This design was run with modified .lib files in place of the original ASAP7 PDK's. Gate delays, capacitances and power were changed (see the excerpt below), so these are not the results of the original ASAP7. The PDK's .lef, .gds and wire RC files are unchanged.

<file path="src/rtl/mem_stage_pkg.sv">
// rtl/mem_stage_pkg.sv - shared types and helpers for the memory-stage access controller
package mem_stage_pkg;

  localparam int RES_SRC_W  = 2;
  localparam int REG_ADDR_W = 5;

  // Writeback result selector; encoding 2'b11 is reserved and behaves like RES_ALU.
  typedef enum logic [RES_SRC_W-1:0] {
    RES_ALU = 2'b00,
    RES_MEM = 2'b01,
    RES_PC4 = 2'b10
  } results_src_t;

  typedef enum logic {
    IDLE   = 1'b0,
    ACCESS = 1'b1
  } state_t;

  // An instruction needs the data memory when it stores or when its result comes from a load.
  function automatic logic is_mem_op(input logic valid,
                                     input logic mem_write,
                                     input logic [RES_SRC_W-1:0] res_src);
    return valid & (mem_write | (res_src == RES_MEM));
  endfunction

endpackage

</file>
<file path="src/rtl/mem_stage_access_ctrl_if.sv">
// rtl/mem_stage_access_ctrl_if.sv - req/ack data-memory bus between the memory stage and data memory
interface mem_stage_access_ctrl_if #(
  parameter int DATA_WIDTH = 32
);

  logic                  req;
  logic                  we;
  logic [DATA_WIDTH-1:0] addr;
  logic [DATA_WIDTH-1:0] wdata;
  logic                  ack;
  logic [DATA_WIDTH-1:0] rdata;

  modport master (output req, we, addr, wdata, input ack, rdata);
  modport slave  (input req, we, addr, wdata, output ack, rdata);

endinterface

</file>
<file path="src/rtl/mem_wb_output_reg.sv">
// rtl/mem_wb_output_reg.sv - MEM/WB pipeline bundle register with load enable
module mem_wb_output_reg
  import mem_stage_pkg::*;
#(
  parameter int DATA_WIDTH = 32
) (
  input  logic                  clk,
  input  logic                  rst,
  input  logic                  valid_d_i,
  input  logic                  load_i,
  input  logic                  regwrite_d_i,
  input  logic [RES_SRC_W-1:0]  res_src_d_i,
  input  logic [DATA_WIDTH-1:0] alu_result_d_i,
  input  logic [DATA_WIDTH-1:0] read_data_d_i,
  input  logic [REG_ADDR_W-1:0] rd_d_i,
  input  logic [DATA_WIDTH-1:0] pc_plus4_d_i,
  output logic                  valid_o,
  output logic                  regwrite_o,
  output logic [RES_SRC_W-1:0]  res_src_o,
  output logic [DATA_WIDTH-1:0] alu_result_o,
  output logic [DATA_WIDTH-1:0] read_data_o,
  output logic [REG_ADDR_W-1:0] rd_o,
  output logic [DATA_WIDTH-1:0] pc_plus4_o
);

  logic                  valid_q;
  logic                  regwrite_q;
  logic [RES_SRC_W-1:0]  res_src_q;
  logic [DATA_WIDTH-1:0] alu_result_q;
  logic [DATA_WIDTH-1:0] read_data_q;
  logic [REG_ADDR_W-1:0] rd_q;
  logic [DATA_WIDTH-1:0] pc_plus4_q;

  // valid follows every cycle; the payload only refreshes on load so it holds through bubbles
  always_ff @(posedge clk or posedge rst) begin
    if (rst) begin
      valid_q      <= 1'b0;
      regwrite_q   <= 1'b0;
      res_src_q    <= '0;
      alu_result_q <= '0;
      read_data_q  <= '0;
      rd_q         <= '0;
      pc_plus4_q   <= '0;
    end else begin
      valid_q <= valid_d_i;
      if (load_i) begin
        regwrite_q   <= regwrite_d_i;
        res_src_q    <= res_src_d_i;
        alu_result_q <= alu_result_d_i;
        read_data_q  <= read_data_d_i;
        rd_q         <= rd_d_i;
        pc_plus4_q   <= pc_plus4_d_i;
      end
    end
  end

  assign valid_o      = valid_q;
  assign regwrite_o   = regwrite_q;
  assign res_src_o    = res_src_q;
  assign alu_result_o = alu_result_q;
  assign read_data_o  = read_data_q;
  assign rd_o         = rd_q;
  assign pc_plus4_o   = pc_plus4_q;

endmodule

</file>
<file path="src/rtl/mem_stage_access_ctrl.sv">
// rtl/mem_stage_access_ctrl.sv - memory stage: load/store decode, req/ack access FSM, timeout watchdog
module mem_stage_access_ctrl
  import mem_stage_pkg::*;
#(
  parameter int DATA_WIDTH     = 32,
  parameter int TIMEOUT_CYCLES = 16
) (
  input  logic                    clk,
  input  logic                    rst,
  input  logic                    valid_i,
  input  logic                    RegWrite_i,
  input  logic [RES_SRC_W-1:0]    ResultsSrc_i,
  input  logic                    MemWrite_i,
  input  logic [DATA_WIDTH-1:0]   ALUResult_i,
  input  logic [DATA_WIDTH-1:0]   WriteData_i,
  input  logic [REG_ADDR_W-1:0]   Rd_i,
  input  logic [DATA_WIDTH-1:0]   PCPlus4_i,
  output logic                    stall_o,
  mem_stage_access_ctrl_if.master mem,
  output logic                    valid_o,
  output logic                    RegWrite_o,
  output logic [RES_SRC_W-1:0]    ResultsSrc_o,
  output logic [DATA_WIDTH-1:0]   ALUResult_o,
  output logic [DATA_WIDTH-1:0]   ReadData_o,
  output logic [REG_ADDR_W-1:0]   Rd_o,
  output logic [DATA_WIDTH-1:0]   PCPlus4_o,
  output logic                    err_o
);

  localparam int               CNT_W    = $clog2(TIMEOUT_CYCLES + 1);
  localparam logic [CNT_W-1:0] CNT_LAST = CNT_W'(TIMEOUT_CYCLES - 1);

  state_t                state_q;
  logic [CNT_W-1:0]      cnt_q;
  logic                  err_q;
  logic                  lat_we_q;
  logic                  lat_load_q;
  logic                  lat_rw_q;
  logic [RES_SRC_W-1:0]  lat_src_q;
  logic [DATA_WIDTH-1:0] lat_addr_q;
  logic [DATA_WIDTH-1:0] lat_wdata_q;
  logic [REG_ADDR_W-1:0] lat_rd_q;
  logic [DATA_WIDTH-1:0] lat_pc4_q;

  logic                  mem_op;
  logic                  wb_valid_d;
  logic                  wb_load_d;
  logic                  wb_rw_d;
  logic [RES_SRC_W-1:0]  wb_src_d;
  logic [DATA_WIDTH-1:0] wb_alu_d;
  logic [DATA_WIDTH-1:0] wb_rdata_d;
  logic [REG_ADDR_W-1:0] wb_rd_d;
  logic [DATA_WIDTH-1:0] wb_pc4_d;

  assign mem_op = is_mem_op(valid_i, MemWrite_i, ResultsSrc_i);

  // Access FSM: latch the memory op, hold it on the bus until ack or the watchdog expires
  always_ff @(posedge clk or posedge rst) begin
    if (rst) begin
      state_q     <= IDLE;
      cnt_q       <= '0;
      err_q       <= 1'b0;
      lat_we_q    <= 1'b0;
      lat_load_q  <= 1'b0;
      lat_rw_q    <= 1'b0;
      lat_src_q   <= '0;
      lat_addr_q  <= '0;
      lat_wdata_q <= '0;
      lat_rd_q    <= '0;
      lat_pc4_q   <= '0;
    end else begin
      case (state_q)
        IDLE: begin
          if (mem_op) begin
            state_q     <= ACCESS;
            cnt_q       <= '0;
            lat_we_q    <= MemWrite_i;
            lat_load_q  <= ~MemWrite_i & (ResultsSrc_i == RES_MEM);
            lat_rw_q    <= RegWrite_i;
            lat_src_q   <= ResultsSrc_i;
            lat_addr_q  <= ALUResult_i;
            lat_wdata_q <= WriteData_i;
            lat_rd_q    <= Rd_i;
            lat_pc4_q   <= PCPlus4_i;
          end
        end
        ACCESS: begin
          // an ack arriving in the last permitted cycle still completes normally
          if (mem.ack) begin
            state_q <= IDLE;
          end else if (cnt_q == CNT_LAST) begin
            state_q <= IDLE;
            err_q   <= 1'b1;
          end else begin
            cnt_q <= cnt_q + 1'b1;
          end
        end
        default: state_q <= IDLE;
      endcase
    end
  end

  // Next MEM/WB contents: pass-through ops from IDLE, latched op on completion or squash
  always_comb begin
    wb_valid_d = 1'b0;
    wb_load_d  = 1'b0;
    wb_rw_d    = RegWrite_i;
    wb_src_d   = ResultsSrc_i;
    wb_alu_d   = ALUResult_i;
    wb_rdata_d = '0;
    wb_rd_d    = Rd_i;
    wb_pc4_d   = PCPlus4_i;
    if (state_q == IDLE) begin
      if (valid_i & ~mem_op) begin
        wb_valid_d = 1'b1;
        wb_load_d  = 1'b1;
      end
    end else begin
      wb_rw_d  = lat_rw_q;
      wb_src_d = lat_src_q;
      wb_alu_d = lat_addr_q;
      wb_rd_d  = lat_rd_q;
      wb_pc4_d = lat_pc4_q;
      if (mem.ack) begin
        wb_valid_d = 1'b1;
        wb_load_d  = 1'b1;
        wb_rdata_d = lat_load_q ? mem.rdata : '0;
      end else if (cnt_q == CNT_LAST) begin
        wb_valid_d = 1'b1;
        wb_load_d  = 1'b1;
        wb_rw_d    = 1'b0;
      end
    end
  end

  assign stall_o   = (state_q == ACCESS);
  assign mem.req   = (state_q == ACCESS);
  assign mem.we    = lat_we_q;
  assign mem.addr  = lat_addr_q;
  assign mem.wdata = lat_wdata_q;
  assign err_o     = err_q;

  mem_wb_output_reg #(
    .DATA_WIDTH (DATA_WIDTH)
  ) u_mem_wb (
    .clk            (clk),
    .rst            (rst),
    .valid_d_i      (wb_valid_d),
    .load_i         (wb_load_d),
    .regwrite_d_i   (wb_rw_d),
    .res_src_d_i    (wb_src_d),
    .alu_result_d_i (wb_alu_d),
    .read_data_d_i  (wb_rdata_d),
    .rd_d_i         (wb_rd_d),
    .pc_plus4_d_i   (wb_pc4_d),
    .valid_o        (valid_o),
    .regwrite_o     (RegWrite_o),
    .res_src_o      (ResultsSrc_o),
    .alu_result_o   (ALUResult_o),
    .read_data_o    (ReadData_o),
    .rd_o           (Rd_o),
    .pc_plus4_o     (PCPlus4_o)
  );

endmodule
</file>
<file path="src/flat_wrapper.sv">
// flat-port wrapper written by rule: the top's interface ports become plain ports
module mem_stage_access_ctrl_flat import mem_stage_pkg::*;
#(
  parameter int DATA_WIDTH     = 32,
  parameter int TIMEOUT_CYCLES = 16
)
  (clk, rst, valid_i, RegWrite_i, ResultsSrc_i, MemWrite_i, ALUResult_i, WriteData_i, Rd_i, PCPlus4_i, stall_o, valid_o, RegWrite_o, ResultsSrc_o, ALUResult_o, ReadData_o, Rd_o, PCPlus4_o, err_o, mem_req, mem_we, mem_addr, mem_wdata, mem_ack, mem_rdata);
  mem_stage_access_ctrl_if #(.DATA_WIDTH(DATA_WIDTH)) mem_i ();
  input  logic clk;
  input  logic rst;
  input  logic valid_i;
  input  logic RegWrite_i;
  input  logic [RES_SRC_W-1:0] ResultsSrc_i;
  input  logic MemWrite_i;
  input  logic [DATA_WIDTH-1:0] ALUResult_i;
  input  logic [DATA_WIDTH-1:0] WriteData_i;
  input  logic [REG_ADDR_W-1:0] Rd_i;
  input  logic [DATA_WIDTH-1:0] PCPlus4_i;
  output logic stall_o;
  output logic valid_o;
  output logic RegWrite_o;
  output logic [RES_SRC_W-1:0] ResultsSrc_o;
  output logic [DATA_WIDTH-1:0] ALUResult_o;
  output logic [DATA_WIDTH-1:0] ReadData_o;
  output logic [REG_ADDR_W-1:0] Rd_o;
  output logic [DATA_WIDTH-1:0] PCPlus4_o;
  output logic err_o;
  output wire logic [$bits(mem_i.req)-1:0] mem_req;
  output wire logic [$bits(mem_i.we)-1:0] mem_we;
  output wire logic [$bits(mem_i.addr)-1:0] mem_addr;
  output wire logic [$bits(mem_i.wdata)-1:0] mem_wdata;
  input wire logic [$bits(mem_i.ack)-1:0] mem_ack;
  input wire logic [$bits(mem_i.rdata)-1:0] mem_rdata;
  assign mem_req = mem_i.req;
  assign mem_we = mem_i.we;
  assign mem_addr = mem_i.addr;
  assign mem_wdata = mem_i.wdata;
  assign mem_i.ack = mem_ack;
  assign mem_i.rdata = mem_rdata;
  mem_stage_access_ctrl #(.DATA_WIDTH(DATA_WIDTH), .TIMEOUT_CYCLES(TIMEOUT_CYCLES)) u_core (.clk(clk), .rst(rst), .valid_i(valid_i), .RegWrite_i(RegWrite_i), .ResultsSrc_i(ResultsSrc_i), .MemWrite_i(MemWrite_i), .ALUResult_i(ALUResult_i), .WriteData_i(WriteData_i), .Rd_i(Rd_i), .PCPlus4_i(PCPlus4_i), .stall_o(stall_o), .mem(mem_i), .valid_o(valid_o), .RegWrite_o(RegWrite_o), .ResultsSrc_o(ResultsSrc_o), .ALUResult_o(ALUResult_o), .ReadData_o(ReadData_o), .Rd_o(Rd_o), .PCPlus4_o(PCPlus4_o), .err_o(err_o));
endmodule
</file>
<file path="config.mk">
export PLATFORM = asap7
export DESIGN_NAME = mem_stage_access_ctrl_flat
export DESIGN_NICKNAME = d
export VERILOG_FILES = /design/src/rtl/mem_stage_pkg.sv /design/src/rtl/mem_stage_access_ctrl_if.sv /design/src/rtl/mem_wb_output_reg.sv /design/src/rtl/mem_stage_access_ctrl.sv /design/src/flat_wrapper.sv
export SDC_FILE = /design/constraint.sdc
export NUM_CORES = 1
export LEC_CHECK = 0
export BC_NLDM_LIB_FILES = /design/modified/asap7sc7p5t_AO_RVT_FF_nldm_211120.lib /design/modified/asap7sc7p5t_INVBUF_RVT_FF_nldm_220122.lib /design/modified/asap7sc7p5t_OA_RVT_FF_nldm_211120.lib /design/modified/asap7sc7p5t_SIMPLE_RVT_FF_nldm_211120.lib /design/modified/asap7sc7p5t_SEQ_RVT_FF_nldm_220123.lib
export CAP_MARGIN = 20
export CORE_UTILIZATION = 40
export CORNER = BC
export DETAILED_ROUTE_END_ITERATION = 7
export DONT_BUFFER_PORTS = 1
export PLACE_DENSITY_LB_ADDON = 0.08
export SETUP_SLACK_MARGIN = 15.0
export SLEW_MARGIN = 20
export SYNTH_ARGS = -nofsm -noshare
export SYNTH_HDL_FRONTEND = slang
export SYNTH_SLANG_ARGS = --single-unit
</file>
<file path="constraint.sdc">
# times in ps, capacitances in fF
create_clock -name clk -period 420 [get_ports clk]
set_input_delay 21 -clock clk [delete_from_list [all_inputs] [get_ports clk]]
set_output_delay 21 -clock clk [all_outputs]
set_load 1 [all_outputs]
</file>
<file path="asap7_excerpts/config.mk">
# Some lines of asap7/config.mk
# The design's config.mk overrides what is set with ?=.
export DONT_USE_CELLS          = *x1p*_ASAP7* *xp*_ASAP7*
export DONT_USE_CELLS          += SDF* ICG*
export MIN_ROUTING_LAYER       ?= M2
export MIN_CLK_ROUTING_LAYER   ?= M4
export MAX_ROUTING_LAYER       ?= M7
</file>
<file path="asap7_excerpts/tech.lef">
# Some lines of asap7/lef/asap7_tech_1x_201209.lef
LAYER M1
  TYPE ROUTING ;
  DIRECTION VERTICAL ;
  PITCH 0.036 ;
  WIDTH 0.018 ;
END M1
LAYER M2
  TYPE ROUTING ;
  DIRECTION HORIZONTAL ;
  WIDTH 0.018 ;
  PITCH 0.045 0.036 ;
END M2
LAYER M3
  TYPE ROUTING ;
  DIRECTION VERTICAL ;
  PITCH 0.036 ;
  WIDTH 0.018 ;
END M3
LAYER M4
  TYPE ROUTING ;
  DIRECTION HORIZONTAL ;
  PITCH 0.048 ;
  WIDTH 0.024 ;
END M4
LAYER M5
  TYPE ROUTING ;
  DIRECTION VERTICAL ;
  PITCH 0.048 ;
  WIDTH 0.024 ;
END M5
LAYER M6
  TYPE ROUTING ;
  DIRECTION HORIZONTAL ;
  PITCH 0.064 ;
  WIDTH 0.032 ;
END M6
LAYER M7
  TYPE ROUTING ;
  DIRECTION VERTICAL ;
  PITCH 0.064 ;
  WIDTH 0.032 ;
  TYPE ROUTING ;
  DIRECTION VERTICAL ;
END M7
# Some lines of asap7/lef/asap7sc7p5t_28_R_1x_220121a.lef
SITE asap7sc7p5t
  CLASS CORE ;
  SIZE 0.054 BY 0.270 ;
END asap7sc7p5t
</file>
<file path="asap7_excerpts/setRC.tcl">
# Some lines of asap7/setRC.tcl
# Resistance in kohm and capacitance in fF, per um of wire. Final timing uses extracted values instead.
set_layer_rc -layer M2 -resistance 4.62311E-02 -capacitance 1.84542E-01
set_layer_rc -layer M3 -resistance 3.63251E-02 -capacitance 1.53955E-01
set_layer_rc -layer M4 -resistance 2.03083E-02 -capacitance 1.89434E-01
set_layer_rc -layer M5 -resistance 1.93005E-02 -capacitance 1.71593E-01
set_layer_rc -layer M6 -resistance 1.18619E-02 -capacitance 1.76146E-01
set_layer_rc -layer M7 -resistance 1.25311E-02 -capacitance 1.47030E-01
set_wire_rc -signal -resistance 3.23151E-02 -capacitance 1.73323E-01
set_wire_rc -clock -resistance 5.13971E-02 -capacitance 1.44549E-01
</file>
<file path="asap7_excerpts/modified/cells.lib">
/* Modified .lib (not the original ASAP7 values) */
/* Excerpt of the modified library that the flow read. It holds, for a selection of cell families,
   the type with the most instances after synthesis of the first run. It also covers part of the
   worst setup path after synthesis of the first run. Delay tables are given for some arcs of that
   path, cut to the rows and columns near its slews and loads. Where several tables fit an arc's
   edges, the slowest sets its delay; tables that set no delay on this path are left out. The other
   tables are samples, cut to their first index points. All files have the units and conditions of
   the first. Other cells, attributes and tables are omitted. */
/* /design/modified/asap7sc7p5t_AO_RVT_FF_nldm_211120.lib (modified) */
library (asap7sc7p5t_AO_RVT_FF_nldm_211120) {
  delay_model : table_lookup;
  capacitive_load_unit (1,ff);
  leakage_power_unit : "1pW";
  time_unit : "1ps";
  voltage_unit : "1V";
  input_threshold_pct_fall : 50;
  input_threshold_pct_rise : 50;
  nom_voltage : 0.77;
  output_threshold_pct_fall : 50;
  output_threshold_pct_rise : 50;
  slew_lower_threshold_pct_fall : 10;
  slew_lower_threshold_pct_rise : 10;
  slew_upper_threshold_pct_fall : 90;
  slew_upper_threshold_pct_rise : 90;
  lu_table_template (delay_template_7x7_x1) {
    variable_1 : input_net_transition;
    variable_2 : total_output_net_capacitance;
  }
  cell (AO21x1_ASAP7_75t_R) {
    area : 0.08748;
    leakage_power () {
      value : 83.6554;
    }
    pin (Y) {
      direction : output;
      function : "(A1 * A2) + (B)";
      timing () {
        related_pin : "A1";
        timing_sense : positive_unate;
        timing_type : combinational;
        cell_rise (delay_template_7x7_x1) {
          index_1 ("5, 10, 20");
          index_2 ("0.72, 1.44, 2.88");
          values ( \
            "8.24469, 9.76565, 12.4899", \
            "8.83174, 10.3552, 13.0759", \
            "9.80371, 11.355, 14.1046" \
          );
        }
      }
    }
    pin (A1) {
      direction : input;
      capacitance : 0.719209;
    }
    pin (A2) {
      direction : input;
      capacitance : 0.735641;
    }
    pin (B) {
      direction : input;
      capacitance : 0.735977;
    }
  }
}
/* /design/modified/asap7sc7p5t_INVBUF_RVT_FF_nldm_220122.lib (modified) */
library (asap7sc7p5t_INVBUF_RVT_FF_nldm_211120) {
  lu_table_template (delay_template_7x7_x1) {
    variable_1 : input_net_transition;
    variable_2 : total_output_net_capacitance;
  }
  cell (BUFx2_ASAP7_75t_R) {
    area : 0.0729;
    leakage_power () {
      value : 106.114;
    }
    pin (Y) {
      direction : output;
      function : "A";
      timing () {
        related_pin : "A";
        timing_sense : positive_unate;
        timing_type : combinational;
        cell_fall (delay_template_7x7_x1) {
          index_1 ("5, 10, 20");
          index_2 ("5.76, 11.52");
          values ( \
            "18.2557, 24.7812", \
            "19.7694, 26.2929", \
            "22.7182, 29.202" \
          );
        }
      }
    }
    pin (A) {
      direction : input;
      capacitance : 0.652057;
    }
  }
  cell (INVx1_ASAP7_75t_R) {
    area : 0.04374;
    leakage_power () {
      value : 41.4226;
    }
    pin (Y) {
      direction : output;
      function : "!A";
    }
    pin (A) {
      direction : input;
      capacitance : 0.581159;
    }
  }
  cell (INVx2_ASAP7_75t_R) {
    area : 0.05832;
    pin (Y) {
      direction : output;
      function : "!A";
      timing () {
        related_pin : "A";
        timing_sense : negative_unate;
        timing_type : combinational;
        cell_fall (delay_template_7x7_x1) {
          index_1 ("20, 40");
          index_2 ("5.76, 11.52");
          values ( \
            "14.0095, 20.8002", \
            "18.1926, 26.7147" \
          );
        }
      }
    }
    pin (A) {
      direction : input;
      capacitance : 1.12238;
    }
  }
}
/* /design/modified/asap7sc7p5t_OA_RVT_FF_nldm_211120.lib (modified) */
library (asap7sc7p5t_OA_RVT_FF_nldm_211120) {
  lu_table_template (delay_template_7x7_x1) {
    variable_1 : input_net_transition;
    variable_2 : total_output_net_capacitance;
  }
  power_lut_template (power_template_7x7_x1) {
    variable_1 : input_transition_time;
    variable_2 : total_output_net_capacitance;
  }
  cell (OA21x2_ASAP7_75t_R) {
    area : 0.10206;
    leakage_power () {
      value : 166.934;
    }
    pin (Y) {
      direction : output;
      function : "(A1 * B) + (A2 * B)";
      timing () {
        related_pin : "B";
        timing_sense : positive_unate;
        timing_type : combinational;
        when : "(A1 * !A2)";
        cell_rise (delay_template_7x7_x1) {
          index_1 ("5, 10");
          index_2 ("1.44, 2.88");
          values ( \
            "13.6253, 15.7681", \
            "14.3965, 16.5379" \
          );
        }
      }
      internal_power () {
        related_pin : "B";
        when : "(!A1 * A2)";
        rise_power (power_template_7x7_x1) {
          index_1 ("5, 10");
          index_2 ("1.44, 2.88, 5.76");
          values ( \
            "0.194568, 0.203572, 0.213606", \
            "0.189281, 0.197688, 0.208255" \
          );
        }
      }
    }
    pin (A1) {
      direction : input;
      capacitance : 0.822415;
    }
    pin (A2) {
      direction : input;
      capacitance : 0.862492;
    }
    pin (B) {
      direction : input;
      capacitance : 0.846307;
    }
  }
}
/* /design/modified/asap7sc7p5t_SIMPLE_RVT_FF_nldm_211120.lib (modified) */
library (asap7sc7p5t_SIMPLE_RVT_FF_nldm_250407) {
  lu_table_template (delay_template_7x7) {
    variable_1 : input_net_transition;
    variable_2 : total_output_net_capacitance;
  }
  power_lut_template (power_template_7x7) {
    variable_1 : input_transition_time;
    variable_2 : total_output_net_capacitance;
  }
  cell (AND2x2_ASAP7_75t_R) {
    area : 0.08748;
    cell_leakage_power : 169.071;
    leakage_power () {
      value : 169.071;
    }
    pin (Y) {
      direction : output;
      function : "(A * B)";
      timing () {
        related_pin : "A";
        timing_sense : positive_unate;
        timing_type : combinational;
        cell_rise (delay_template_7x7) {
          index_1 ("5, 10");
          index_2 ("1.44, 2.88");
          values ( \
            "10.1153, 11.8473", \
            "10.7904, 12.5208" \
          );
        }
      }
    }
    pin (A) {
      direction : input;
      capacitance : 0.627735;
    }
    pin (B) {
      direction : input;
      capacitance : 0.640482;
    }
  }
  cell (NAND2x1_ASAP7_75t_R) {
    area : 0.08748;
    cell_leakage_power : 129.981;
    leakage_power () {
      value : 129.981;
    }
    pin (Y) {
      direction : output;
      function : "(!A) + (!B)";
      timing () {
        related_pin : "B";
        timing_sense : negative_unate;
        timing_type : combinational;
        cell_rise (delay_template_7x7) {
          index_1 ("10, 20");
          index_2 ("0.72, 1.44");
          values ( \
            "5.69683, 7.23896", \
            "7.33373, 9.3732" \
          );
        }
      }
      internal_power () {
        related_pin : "B";
        rise_power (power_template_7x7) {
          index_1 ("5, 10");
          index_2 ("0.72, 1.44");
          values ( \
            "0.168345, 0.184055", \
            "0.15354, 0.167171" \
          );
        }
      }
    }
    pin (A) {
      direction : input;
      capacitance : 0.927923;
    }
    pin (B) {
      direction : input;
      capacitance : 0.929273;
    }
  }
  cell (NOR2x1_ASAP7_75t_R) {
    area : 0.08748;
    cell_leakage_power : 71.5617;
    leakage_power () {
      value : 71.5617;
    }
    pin (Y) {
      direction : output;
      function : "(!A * !B)";
      timing () {
        related_pin : "A";
        timing_sense : negative_unate;
        timing_type : combinational;
        cell_rise (delay_template_7x7) {
          index_1 ("5, 10");
          index_2 ("0.72, 1.44, 2.88");
          values ( \
            "5.62883, 7.19599, 10.2612", \
            "6.63989, 8.25707, 11.3376" \
          );
        }
      }
    }
    pin (A) {
      direction : input;
      capacitance : 1.08944;
    }
    pin (B) {
      direction : input;
      capacitance : 1.10419;
    }
  }
  cell (OR3x1_ASAP7_75t_R) {
    area : 0.08748;
    cell_leakage_power : 73.5348;
    leakage_power () {
      value : 73.5348;
    }
    pin (Y) {
      direction : output;
      function : "(A) + (B) + (C)";
      timing () {
        related_pin : "A";
        timing_sense : positive_unate;
        timing_type : combinational;
        cell_fall (delay_template_7x7) {
          index_1 ("20, 40");
          index_2 ("0.72, 1.44");
          values ( \
            "12.3642, 13.7938", \
            "14.8586, 16.3366" \
          );
        }
      }
    }
    pin (A) {
      direction : input;
      capacitance : 0.607936;
    }
    pin (B) {
      direction : input;
      capacitance : 0.570264;
    }
    pin (C) {
      direction : input;
      capacitance : 0.601029;
    }
  }
  cell (TIEHIx1_ASAP7_75t_R) {
    area : 0.04374;
    cell_leakage_power : 0.968628;
    leakage_power () {
      value : 0.968628;
    }
    pin (H) {
      direction : output;
      function : "1";
    }
  }
  cell (XNOR2x2_ASAP7_75t_R) {
    area : 0.16038;
    cell_leakage_power : 163.627;
    leakage_power () {
      value : 163.627;
    }
    pin (Y) {
      direction : output;
      function : "(A * B) + (!A * !B)";
      timing () {
        related_pin : "A";
        timing_sense : non_unate;
        timing_type : combinational;
        cell_rise (delay_template_7x7) {
          index_1 ("5, 10");
          index_2 ("1.44, 2.88, 5.76");
          values ( \
            "19.2838, 21.3925, 25.1784", \
            "20.3584, 22.4721, 26.2541" \
          );
        }
      }
    }
    pin (A) {
      direction : input;
      capacitance : 1.11471;
    }
    pin (B) {
      direction : input;
      capacitance : 1.04477;
    }
  }
}
/* /design/modified/asap7sc7p5t_SEQ_RVT_FF_nldm_220123.lib (modified) */
library (asap7sc7p5t_SEQ_RVT_FF_nldm_220123) {
  lu_table_template (delay_template_7x7) {
    variable_1 : input_net_transition;
    variable_2 : total_output_net_capacitance;
  }
  power_lut_template (passive_power_template_7x1) {
    variable_1 : input_transition_time;
  }
  cell (DFFASRHQNx1_ASAP7_75t_R) {
    area : 0.37908;
    leakage_power () {
      value : 217.365;
    }
    pin (QN) {
      direction : output;
      function : "IQN";
      timing () {
        related_pin : "CLK";
        timing_sense : non_unate;
        timing_type : rising_edge;
        cell_rise (delay_template_7x7) {
          index_1 ("5, 10");
          index_2 ("2.88, 5.76");
          values ( \
            "36.1182, 43.6671", \
            "37.3101, 44.8573" \
          );
        }
      }
    }
    pin (CLK) {
      direction : input;
      capacitance : 0.457868;
      internal_power () {
        when : "(!D * !RESETN * !SETN * !QN)";
        rise_power (passive_power_template_7x1) {
          index_1 ("5, 10, 20");
          values ( \
            "0.190665, 0.187906, 0.185234" \
          );
        }
      }
    }
    pin (D) {
      direction : input;
      capacitance : 0.56732;
    }
    pin (RESETN) {
      direction : input;
      capacitance : 0.730647;
    }
    pin (SETN) {
      direction : input;
      capacitance : 1.05966;
    }
    ff (IQN,IQNN) {
      clear : "!SETN";
      clocked_on : "CLK";
      next_state : "!D";
      preset : "!RESETN";
    }
  }
}
</file>
# results with the modified .lib
## The excerpt's cells in the synthesized netlist of the first run

Cells by type:

| cell | number | total area (um2) |
|---|---|---|
| DFFASRHQNx1 | 218 | 82.639 |
| NAND2x1 | 180 | 15.746 |
| OA21x2 | 179 | 18.269 |
| INVx1 | 178 | 7.786 |
| AO21x1 | 72 | 6.299 |
| AND2x2 | 70 | 6.124 |
| BUFx2 | 47 | 3.426 |
| OR3x1 | 4 | 0.350 |
| NOR2x1 | 2 | 0.175 |
| INVx2 | 2 | 0.117 |
| XNOR2x2 | 1 | 0.160 |
| TIEHIx1 | 1 | 0.044 |
| other types (11) | 64 | 7.523 |
| total | 1018 | 148.658 |

## Worst setup path after synthesis of the first run, arc by arc

No wires, ideal clock.

- Kind: register to register
- Launch clock arrival: 0.0 ps

Arc by arc:

| cell | timing arc | edges | input transition (ps) | output load (fF) | arc delay (ps) | output arrival (ps) |
|---|---|---|---|---|---|---|
| DFFASRHQNx1 | CLK->QN | rise->rise | 0.0 | 5.28 | 41.2 | 41.2 |
| INVx2 | A->Y | rise->fall | 32.0 | 7.45 | 18.8 | 60.0 |
| OR3x1 | A->Y | fall->fall | 24.4 | 0.65 | 12.8 | 72.8 |
| BUFx2 | A->Y | fall->fall | 4.7 | 5.87 | 18.3 | 91.1 |
| BUFx2 | A->Y | fall->fall | 16.5 | 7.04 | 23.1 | 114.2 |
| BUFx3 | A->Y | fall->fall | 19.2 | 9.29 | 22.5 | 136.7 |
| NAND2x1 | B->Y | fall->rise | 17.5 | 0.85 | 7.3 | 144.0 |
| OA21x2 | B->Y | rise->rise | 9.6 | 0.57 | 13.0 | 157.0 |

- Arrival time: 157.0 ps
- Required time: 408.6 ps
- Slack: 251.6 ps

# results with the modified .lib
==> flow_summary.ini, run 1 <==
[global_route]
grt.total_usage_pct = 8.82
grt_pass1_vias = 9649
gr-total-overflow = 0
grt_max_degree = 105
grt_pass1_wl_um = 5200

[synthesis]
yosysWarningCount = 1
synth-seq-area-share_pct = 55.6
avgSynthCellArea_um2 = 0.146
yosys_register_bits = 218
synth_area_um2 = 149
synthDistinctLibCells = 23
syn_inst = 1018

[setup_path]
arrival_ps = 420
critPathLaunch = u_core.mem.req
crit_path_end_kind = flip-flop
crit_type = flip-flop to flip-flop
start_kind = flip-flop
timing.rr.start = u_core.mem.req
required_ps = 475
cp_max_fo = 96

[clock_network]
ctsResizeCount = 0
cts.sinks = 218
clock_latency_ps = 68
postCtsHoldBufs = 274
cts_tree = built
postCtsSetupRepairBufs = 0
clkTransAtPathRegs_ps = 12
cts-root-buf = BUFx4
htree_levels = 1
cts_made_buffers = 24
cts_buffer_depth = 3

[power]
p_sw_uw = 832
p_int_uw = 1200
clock_power_share_pct = 25.2
power_density_mw_per_mm2 = 9730
p_sw_share_pct = 41.0
seqPwrFrac_pct = 32.4
p_leak_uw = 0.135
pwr-share-comb_pct = 42.4
ir_drop_mv = 3.09

[finish]
n_antenna_cell = 0
fill_cells = 2014
drive_above_1_share_pct = 49.7
final_cell_mix = BUFx2 (604), DFFASRHQNx1 (218), TIEHIx1 (218)
layout_commonest_cell = BUFx2
syn2layout_area_growth_pct = 40.4
final_cells = 1972
nNetsFinal = 1956

[die]
ios = 314
dieArea_um2 = 453
die_h_um = 21.3
die_width_um = 21.3
core_area_um2 = 369
initial_core_util_pct = 40.3
row_count = 71

[route]
wl_um = 3710
wl_m3_um = 1800
viasPerCell = 6.10
dr.pass1.iters = 4
m4WireLength_um = 344
wl_per_cell_um = 1.88
num_vias = 12000
wl_m2_um = 1360
drtAntennaViolNets = 0
drtIter0Drc = 234
drc = 0

[placement]
io_buffers = 0
globalplace.congestion = 0.543
place_inst = 1327
dp_hpwl_um = 2220

[timing]
whs_ps = -23.4
final-hold-violation-count = 47
relSlewSlack_pct = -0.988
fin_tns_setup_ps = 0
period_minus_slack_ps = 365
fin_crit_sh_pct = 87.0
grt_setup_unrepaired = false
fin_skew_ps = 5.11
max_freq_ghz = 2.74
worstMarginPinSlew_ps = 323
slew_viol_final = 8
finalSetupViolations = 0

[worst_hold_path]
hold_start = PCPlus4_i[16]
hold_class = primary input to flip-flop

[run_status]
violations = negative hold slack, max-slew violations
status = finished with violations

[flow_run]
drv_cap = 0
==> critical path, stage by stage, from the launching register on <==
cell         delay [ps]
DFFASRHQNx1          46
INVx3                45
OR3x4                44
BUFx6f               61
NAND2x1              11
OA21x2               14
BUFx2                11
BUFx2                11
==> layer usage <==
metal	up-vias	GRT usage [%]	share of wire, %
M5	0	3.17	5.3
M6	0	0	0
M2	6555	19.7	37
M7	-	0	0
M1	4538	-	-
M3	709	17.4	49
M4	231	3.20	9.3
==> layout make-up <==
class / instances / area [µm²] / share of cell area [%]
clock buffers: 34 / 5.35 / 2.56
clock inverters: 7 / 0.350 / 0.168
inverters: 180 / 7.95 / 3.81
multi-input cells: 556 / 53.2 / 25.5
flip-flops and latches: 218 / 82.6 / 39.6
well taps: 142 / 4.14 / 1.98
tie cells: 218 / 9.54 / 4.57
repair buffers: 617 / 45.6 / 21.9
==> synthesized netlist by cell type <==
library cell  number  area share [%]
AO21x1            72             4.2
AO22x1            32             2.8
INVx2              2           0.078
AO221x1            1           0.098
AND3x1             3            0.18
BUFx2             47             2.3
DFFASRHQNx1      218              56
INVx1            178             5.2
OR4x1              1           0.069
NOR2x1             2            0.12
OR3x1              4            0.24
NOR3x1             1            0.11
TIEHIx1            1           0.029
OAI22x1            1           0.098
OA211x2            2            0.16
NAND2x1          180              11
OAI21x1            5            0.39
BUFx3             14            0.82
OR2x2              2            0.12
BUFx6f             2            0.20
XNOR2x2            1            0.11
OA21x2           179              12
AND2x2            70             4.1
==> through the flow <==
step / utilization (%) / cell area, µm² / hold slack, ps / power [µW] / setup slack [ps]
after floorplan: - / 158 / 21.0 / 1240 / 18.4
after global placement: 43.1 / 159 / 21.1 / 1300 / 175
after detailed placement: 43.2 / 159 / 21.2 / 1300 / 173
after CTS: 50.1 / 185 / -45.1 / 1940 / 158
after global routing: 56.7 / 209 / -28.7 / 2130 / 80.8
final: 56.7 / 209 / -23.4 / 2030 / 54.8
==> path summary, 6_finish.rpt <==
path / to / cells past startpoint / slack (ps)
setup / recovery: u_core.mem.wdata[0] / 7 / 55
hold / removal: u_core.u_mem_wb.pc_plus4_o[16] / 3 / -23
setup reg to reg: u_core.mem.wdata[0] / 7 / 55
hold reg to reg: u_core.err_o / 1 / 31
max in group asynchronous: u_core.u_mem_wb.read_data_o[16] / 6 / 334
min in group asynchronous: u_core.cnt_q[3] / 5 / 4
==> registers in the layout, indices dropped and copies added (netlist names), 2 cells and up <==
| register | count |
|---|---|
| u_core.lat_pc4_q | 32 |
| u_core.mem.addr | 32 |
| u_core.cnt_q | 5 |
| u_core.u_mem_wb.read_data_o | 32 |
| u_core.u_mem_wb.res_src_o | 2 |
| u_core.lat_src_q | 2 |
| u_core.u_mem_wb.pc_plus4_o | 32 |
| u_core.u_mem_wb.alu_result_o | 32 |
| u_core.lat_rd_q | 5 |
| u_core.mem.wdata | 32 |
| u_core.u_mem_wb.rd_o | 5 |
==> cell families (layout without fill, tap and decap cells) <==
family | Yosys count | in the layout | synth area share, %
AO/OA/AOI/OAI | 292 | 292 | 20.1
AND/OR/NAND/NOR | 263 | 263 | 15.5
buffers and inverters | 243 | 838 | 8.64
flip-flops | 218 | 218 | 55.6
other | 1 | 218 | 0.0294
XOR/XNOR | 1 | 1 | 0.108
==> power by group through the flow <==
stage | Clock, µW | Combinational, µW | Sequential [µW]
3_3_place_gp | 0 | 634 | 665
6_report | 512 | 862 | 658
4_1_cts | 523 | 763 | 657
3_5_place_dp | 0 | 639 | 664
5_1_grt | 548 | 910 | 669
2_1_floorplan | 0 | 579 | 657
Power figures use the tool's default switching activity.
==> inputs of run 2 (changes only) <==
--- a/config.mk
+++ b/config.mk
@@ -7,6 +7,7 @@
 export LEC_CHECK = 0
 export BC_NLDM_LIB_FILES = /design/modified/asap7sc7p5t_AO_RVT_FF_nldm_211120.lib /design/modified/asap7sc7p5t_INVBUF_RVT_FF_nldm_220122.lib /design/modified/asap7sc7p5t_OA_RVT_FF_nldm_211120.lib /design/modified/asap7sc7p5t_SIMPLE_RVT_FF_nldm_211120.lib /design/modified/asap7sc7p5t_SEQ_RVT_FF_nldm_220123.lib
 export CAP_MARGIN = 20
+export CORE_ASPECT_RATIO = 1.2
 export CORE_UTILIZATION = 40
 export CORNER = BC
 export DETAILED_ROUTE_END_ITERATION = 7
# results with the modified .lib
==> run 2 against run 1 <==
- the flow finishes with violations (negative hold slack)
- via count is 0.58% lower
- global-route usage is 0.15 points higher
- final cell count is 0.51% higher
- sequential share of layout area hardly changed
- combinational power is 0.6% higher
- utilization is 0.57 points higher
- critical path depth stayed put
- hold slack better by 0.74 ps
- first-iteration DRC count is 38% lower
- clock-buffer cell count is 3 lower
- wire length is 1.9% higher
- clock skew is 0.20 ps lower
- largest cell class unchanged
- largest power group unchanged
- highest routed layer unchanged
==> flow_summary.ini, run 2 (same netlist as run 1, synthesis figures left out) <==
[worst_hold_path]
hold_class = primary input to flip-flop

[placement]
place_inst = 1338
globalplace.congestion = 0.557
io_buffers = 0
dp_hpwl_um = 2320

[setup_path]
arrival_ps = 335
cp_max_fo = 124
start_kind = flip-flop
r2r_setup_slack_ps = 140
crit_type = flip-flop to flip-flop
crit_path_end_kind = flip-flop
required_ps = 475

[power]
p_sw_share_pct = 41.2
ir_drop_mv = 2.45
pwr-share-comb_pct = 43.3
p_sw_uw = 824
p_leak_uw = 0.135
power_density_mw_per_mm2 = 9590
clock_power_share_pct = 23.8
seqPwrFrac_pct = 32.9
power.total_uw = 2000
p_int_uw = 1180

[route]
num_vias = 12000
drtIter0Drc = 146
drc = 0
viasPerCell = 6.04
dr.pass1.iters = 4
drtAntennaViolNets = 0
wl_um = 3780
wl_per_cell_um = 1.91

[global_route]
grt_busiest_layer = M2
use_m2_pct = 19.5
grt_max_degree = 125
use_m3_pct = 18.1
gr-total-overflow = 0
grtUsagem4_pct = 3.73
grt.total_usage_pct = 8.97
grt_pass1_vias = 9746
grt_pass1_wl_um = 5270

[die]
ios = 314
row_count = 77
die_width_um = 19.6
core_area_um2 = 365
initial_core_util_pct = 40.7
die_h_um = 23.1
dieArea_um2 = 453

[run_status]
violations = negative hold slack
status = finished with violations

[timing]
period_minus_slack_ps = 280
whs_ps = -22.7
fin_tns_setup_ps = 0
grt_setup_unrepaired = false
max_freq_ghz = 3.57
final-hold-violation-count = 52
slew_viol_final = 0
worstMarginPinSlew_ps = 240
fin_skew_ps = 4.91
relSlewSlack_pct = 25.0
finalSetupViolations = 0
fin_crit_sh_pct = 66.6

[clock_network]
cts_buffer_depth = 3
htree_levels = 1
clkTransAtPathRegs_ps = 11
cts_tree = built
cts-root-buf = BUFx4
ctsResizeCount = 0
cts_made_buffers = 22
clock_latency_ps = 67
cts.sinks = 218

[finish]
final_cells = 1982
nNetsFinal = 1957
drive_above_1_share_pct = 49.8
layout_commonest_cell = BUFx2
n_antenna_cell = 0
syn2layout_area_growth_pct = 40.4
final_cell_mix = BUFx2 (608), DFFASRHQNx1 (218), TIEHIx1 (218)
final_util_pct = 57.2

[flow_run]
drv_cap = 0
## run 2: layer usage
layer	wire length [µm]	vias to the layer above
M7	0	-
M6	0	0
M5	170	0
M4	407	186
M3	1860	729
M2	1340	6511
M1	-	4537
## run 2: path summary, 6_finish.rpt
check                                                   end  cells after the start            start
max reg2reg                            u_core.mem.wdata[25]                      7   u_core.mem.req
max                                    u_core.mem.wdata[25]                      7   u_core.mem.req
min reg2reg                                    u_core.err_o                      1     u_core.err_o
min in group asynchronous    u_core.u_mem_wb.pc_plus4_o[27]                      6              rst
min                        u_core.u_mem_wb.alu_result_o[14]                      3  ALUResult_i[14]
max in group asynchronous               u_core.lat_pc4_q[4]                      8              rst
## run 2: critical path, cell delays in order, from the launching register on
cell and delay (ps):
DFFASRHQNx1 46, INVx3 35, OR3x4 55, BUFx3 53, NAND2x1 14, OA21x2 15, BUFx2 12, BUFx2 11
## run 2: power by group through the flow
stage,combinational (µW),sequential [µW],clock [µW]
6_report,867,658,476
5_1_grt,919,668,511
4_1_cts,767,657,486
3_5_place_dp,642,665,0
3_3_place_gp,638,664,0
2_1_floorplan,579,657,0
## run 2: what timing repair did
action,in CTS,in global routing
hold endpoints to repair,262,267
setup buffers,0,0
hold buffers,277,331
## run 2: through the flow
step	cell area [µm²]	worst slack [ps]
floorplan	158	18.4
detailed placement	159	160
global route	209	128
finish	209	140
CTS	185	145
global placement	159	173
## run 2: layout make-up
| class | count | area (µm²) |
|---|---|---|
| fillers | 1911 | 156 |
| flip-flops and latches | 218 | 82.6 |
| multi-input cells | 556 | 53.2 |
| repair buffers | 620 | 45.9 |
| tie cells | 218 | 9.54 |
| inverters | 180 | 7.95 |
| clock buffers | 31 | 4.86 |
| well taps | 154 | 4.49 |
| clock inverters | 5 | 0.248 |
==> inputs of run 3 (changes only) <==
==> constraint.sdc (replaced) <==
# times in ps, capacitances in fF
create_clock -name clk -period 290 [get_ports clk]
set_input_delay 14.5 -clock clk [delete_from_list [all_inputs] [get_ports clk]]
set_output_delay 14.5 -clock clk [all_outputs]
set_load 1 [all_outputs]
# results with the modified .lib
==> run 3 against run 2 <==
- the run still ends with negative hold slack unresolved
- non-clock buffer count is 7 higher
- flip-flop and latch count stayed put
- maximum frequency is 2.4% higher
- critical endpoint is now u_core.u_mem_wb.read_data_o[16]
- critical path depth is 1 higher
- power is 48% higher
- wire length is 2.0% higher
- via count is 0.98% higher
- largest cell class unchanged
- first-iteration DRC count is 76% higher
- utilization is 0.19 points higher
- setup slack worse by 120 ps
==> flow_summary.ini, run 3 (same netlist as run 1, synthesis figures left out) <==
[run_status]
status = finished with violations
violations = negative hold slack

[timing]
whs_ps = -29.2
period_minus_slack_ps = 273
relSlewSlack_pct = 41.3
fin_crit_sh_pct = 94.3
slew_viol_final = 0
grt_setup_unrepaired = false
final-hold-violation-count = 130
max_freq_ghz = 3.66
worstMarginPinSlew_ps = 188
fin_tns_setup_ps = 0
fin_skew_ps = 5.37
finalSetupViolations = 0

[route]
wl_um = 3850
drtIter0Drc = 257
num_vias = 12100
viasPerCell = 6.07
dr.pass1.iters = 4
wl_per_cell_um = 1.93
drtAntennaViolNets = 0
drc = 0

[finish]
final_cell_mix = BUFx2 (611), DFFASRHQNx1 (218), TIEHIx1 (218)
layout_commonest_cell = BUFx2
drive_above_1_share_pct = 49.9
final_util_pct = 57.4
design_area_um2 = 209
n_antenna_cell = 0
syn2layout_area_growth_pct = 40.9
nNetsFinal = 1965
final_cells = 1991

[power]
ir_drop_mv = 4.42
p_leak_uw = 0.136
power.total_uw = 2970
power_density_mw_per_mm2 = 14200

[worst_hold_path]
hold_class = primary input to flip-flop

[clock_network]
cts-root-buf = BUFx4
cts_made_buffers = 23
clkTransAtPathRegs_ps = 12
clock_latency_ps = 68
cts_tree = built
ctsResizeCount = 0
postCtsSetupRepairBufs = 0
cts_buffer_depth = 3
cts.sinks = 218
htree_levels = 1

[setup_path]
crit_path_end_kind = flip-flop
crit_chain = INVx3, BUFx3, OAI21x1, BUFx6f, AO22x1, BUFx2, BUFx2, BUFx2
r2r_setup_slack_ps = 17
cp_num_buf_inv = 6
cp_common_cell = BUFx2
endpoint = u_core.u_mem_wb.read_data_o[16]
critPathSlowestCell = DFFASRHQNx1
r2r_end = u_core.u_mem_wb.read_data_o[16]
timing.rr.start = u_core.mem.req
crit_family = buffers and inverters
start_kind = flip-flop
reg2regPathDepth = 8
max_stage_delay_ps = 46
crit_type = flip-flop to flip-flop
required_ps = 344
cp_max_fo = 104
crit_cells = 8
arrival_ps = 328
critPathLaunch = u_core.mem.req

[die]
initial_core_util_pct = 40.7
core_area_um2 = 365
die_width_um = 19.6
ios = 314
row_count = 77
dieArea_um2 = 453
die_h_um = 23.1

[global_route]
grt.total_usage_pct = 9.05
grt_max_degree = 105
gr-total-overflow = 0
use_m3_pct = 18.0
grt_pass1_wl_um = 5330
grt_busiest_layer = M2
grtUsagem4_pct = 3.59
grt_pass1_vias = 9993
use_m2_pct = 20.2

[placement]
io_buffers = 0
place_area_um2 = 160
place_inst = 1342
globalplace.congestion = 0.550
dp_hpwl_um = 2280

[flow_run]
drv_cap = 0
==> run 3: worst reg2reg max path: cells and delay by family, from the launching register on <==
kind	cells	stage delay [ps]
AO/OA/AOI/OAI	2	101
buffers and inverters	6	113
flip-flops	1	46
==> run 3: cell type report <==
class,count,area [µm²]
Multi-Input combinational cell,556,53.2
Tap cell,154,4.49
Sequential cell,218,82.6
Tie cell,218,9.54
Clock inverter,7,0.365
Inverter,180,7.96
Fill cell,1838,155
Timing Repair Buffer,627,46.5
Clock buffer,31,4.86
==> run 3: repair_timing <==
action,in CTS,in global routing
hold buffers,278,333
setup endpoints to repair,0,0
endpoints found under the hold margin,299,305
==> run 3: worst min-delay path by stage <==
stage                                           end  slack (ps)      startpoint  depth (start not counted)
floorplan            u_core.u_mem_wb.read_data_o[0]          14    mem_rdata[0]                          1
detailed placement  u_core.u_mem_wb.read_data_o[30]          15   mem_rdata[30]                          1
CTS                              u_core.mem.addr[8]         -52  ALUResult_i[8]                          1
global placement    u_core.u_mem_wb.read_data_o[26]          15   mem_rdata[26]                          1
finish               u_core.u_mem_wb.pc_plus4_o[26]         -29   PCPlus4_i[26]                          3
global route          u_core.u_mem_wb.pc_plus4_o[2]         -34    PCPlus4_i[2]                          3
==> run 3: metal layers <==
layer / share of wire (%) / vias to the layer above / wire, µm
M1: - / 4554 / -
M3: 49 / 811 / 1880
M5: 4.2 / 0 / 163
M7: 0 / - / 0
M2: 36 / 6528 / 1370
M4: 11 / 187 / 442
M6: 0 / 0 / 0
==> run 3: where the power goes <==
part | switching, µW | internal, µW | leakage (µW)
sequential | 154 | 799 | 0.0294
clock | 380 | 320 | 0.00533
combinational | 691 | 628 | 0.102
total | 1230 | 1750 | 0.136
==> run 3: stage by stage <==
stage                     worst slack, ps  hold slack [ps]
after floorplan                      88.4             14.5
after global placement               82.4             14.6
after detailed placement             80.0             14.7
after CTS                            64.1            -52.5
after global routing                 17.0            -34.3
final                                16.6            -29.2
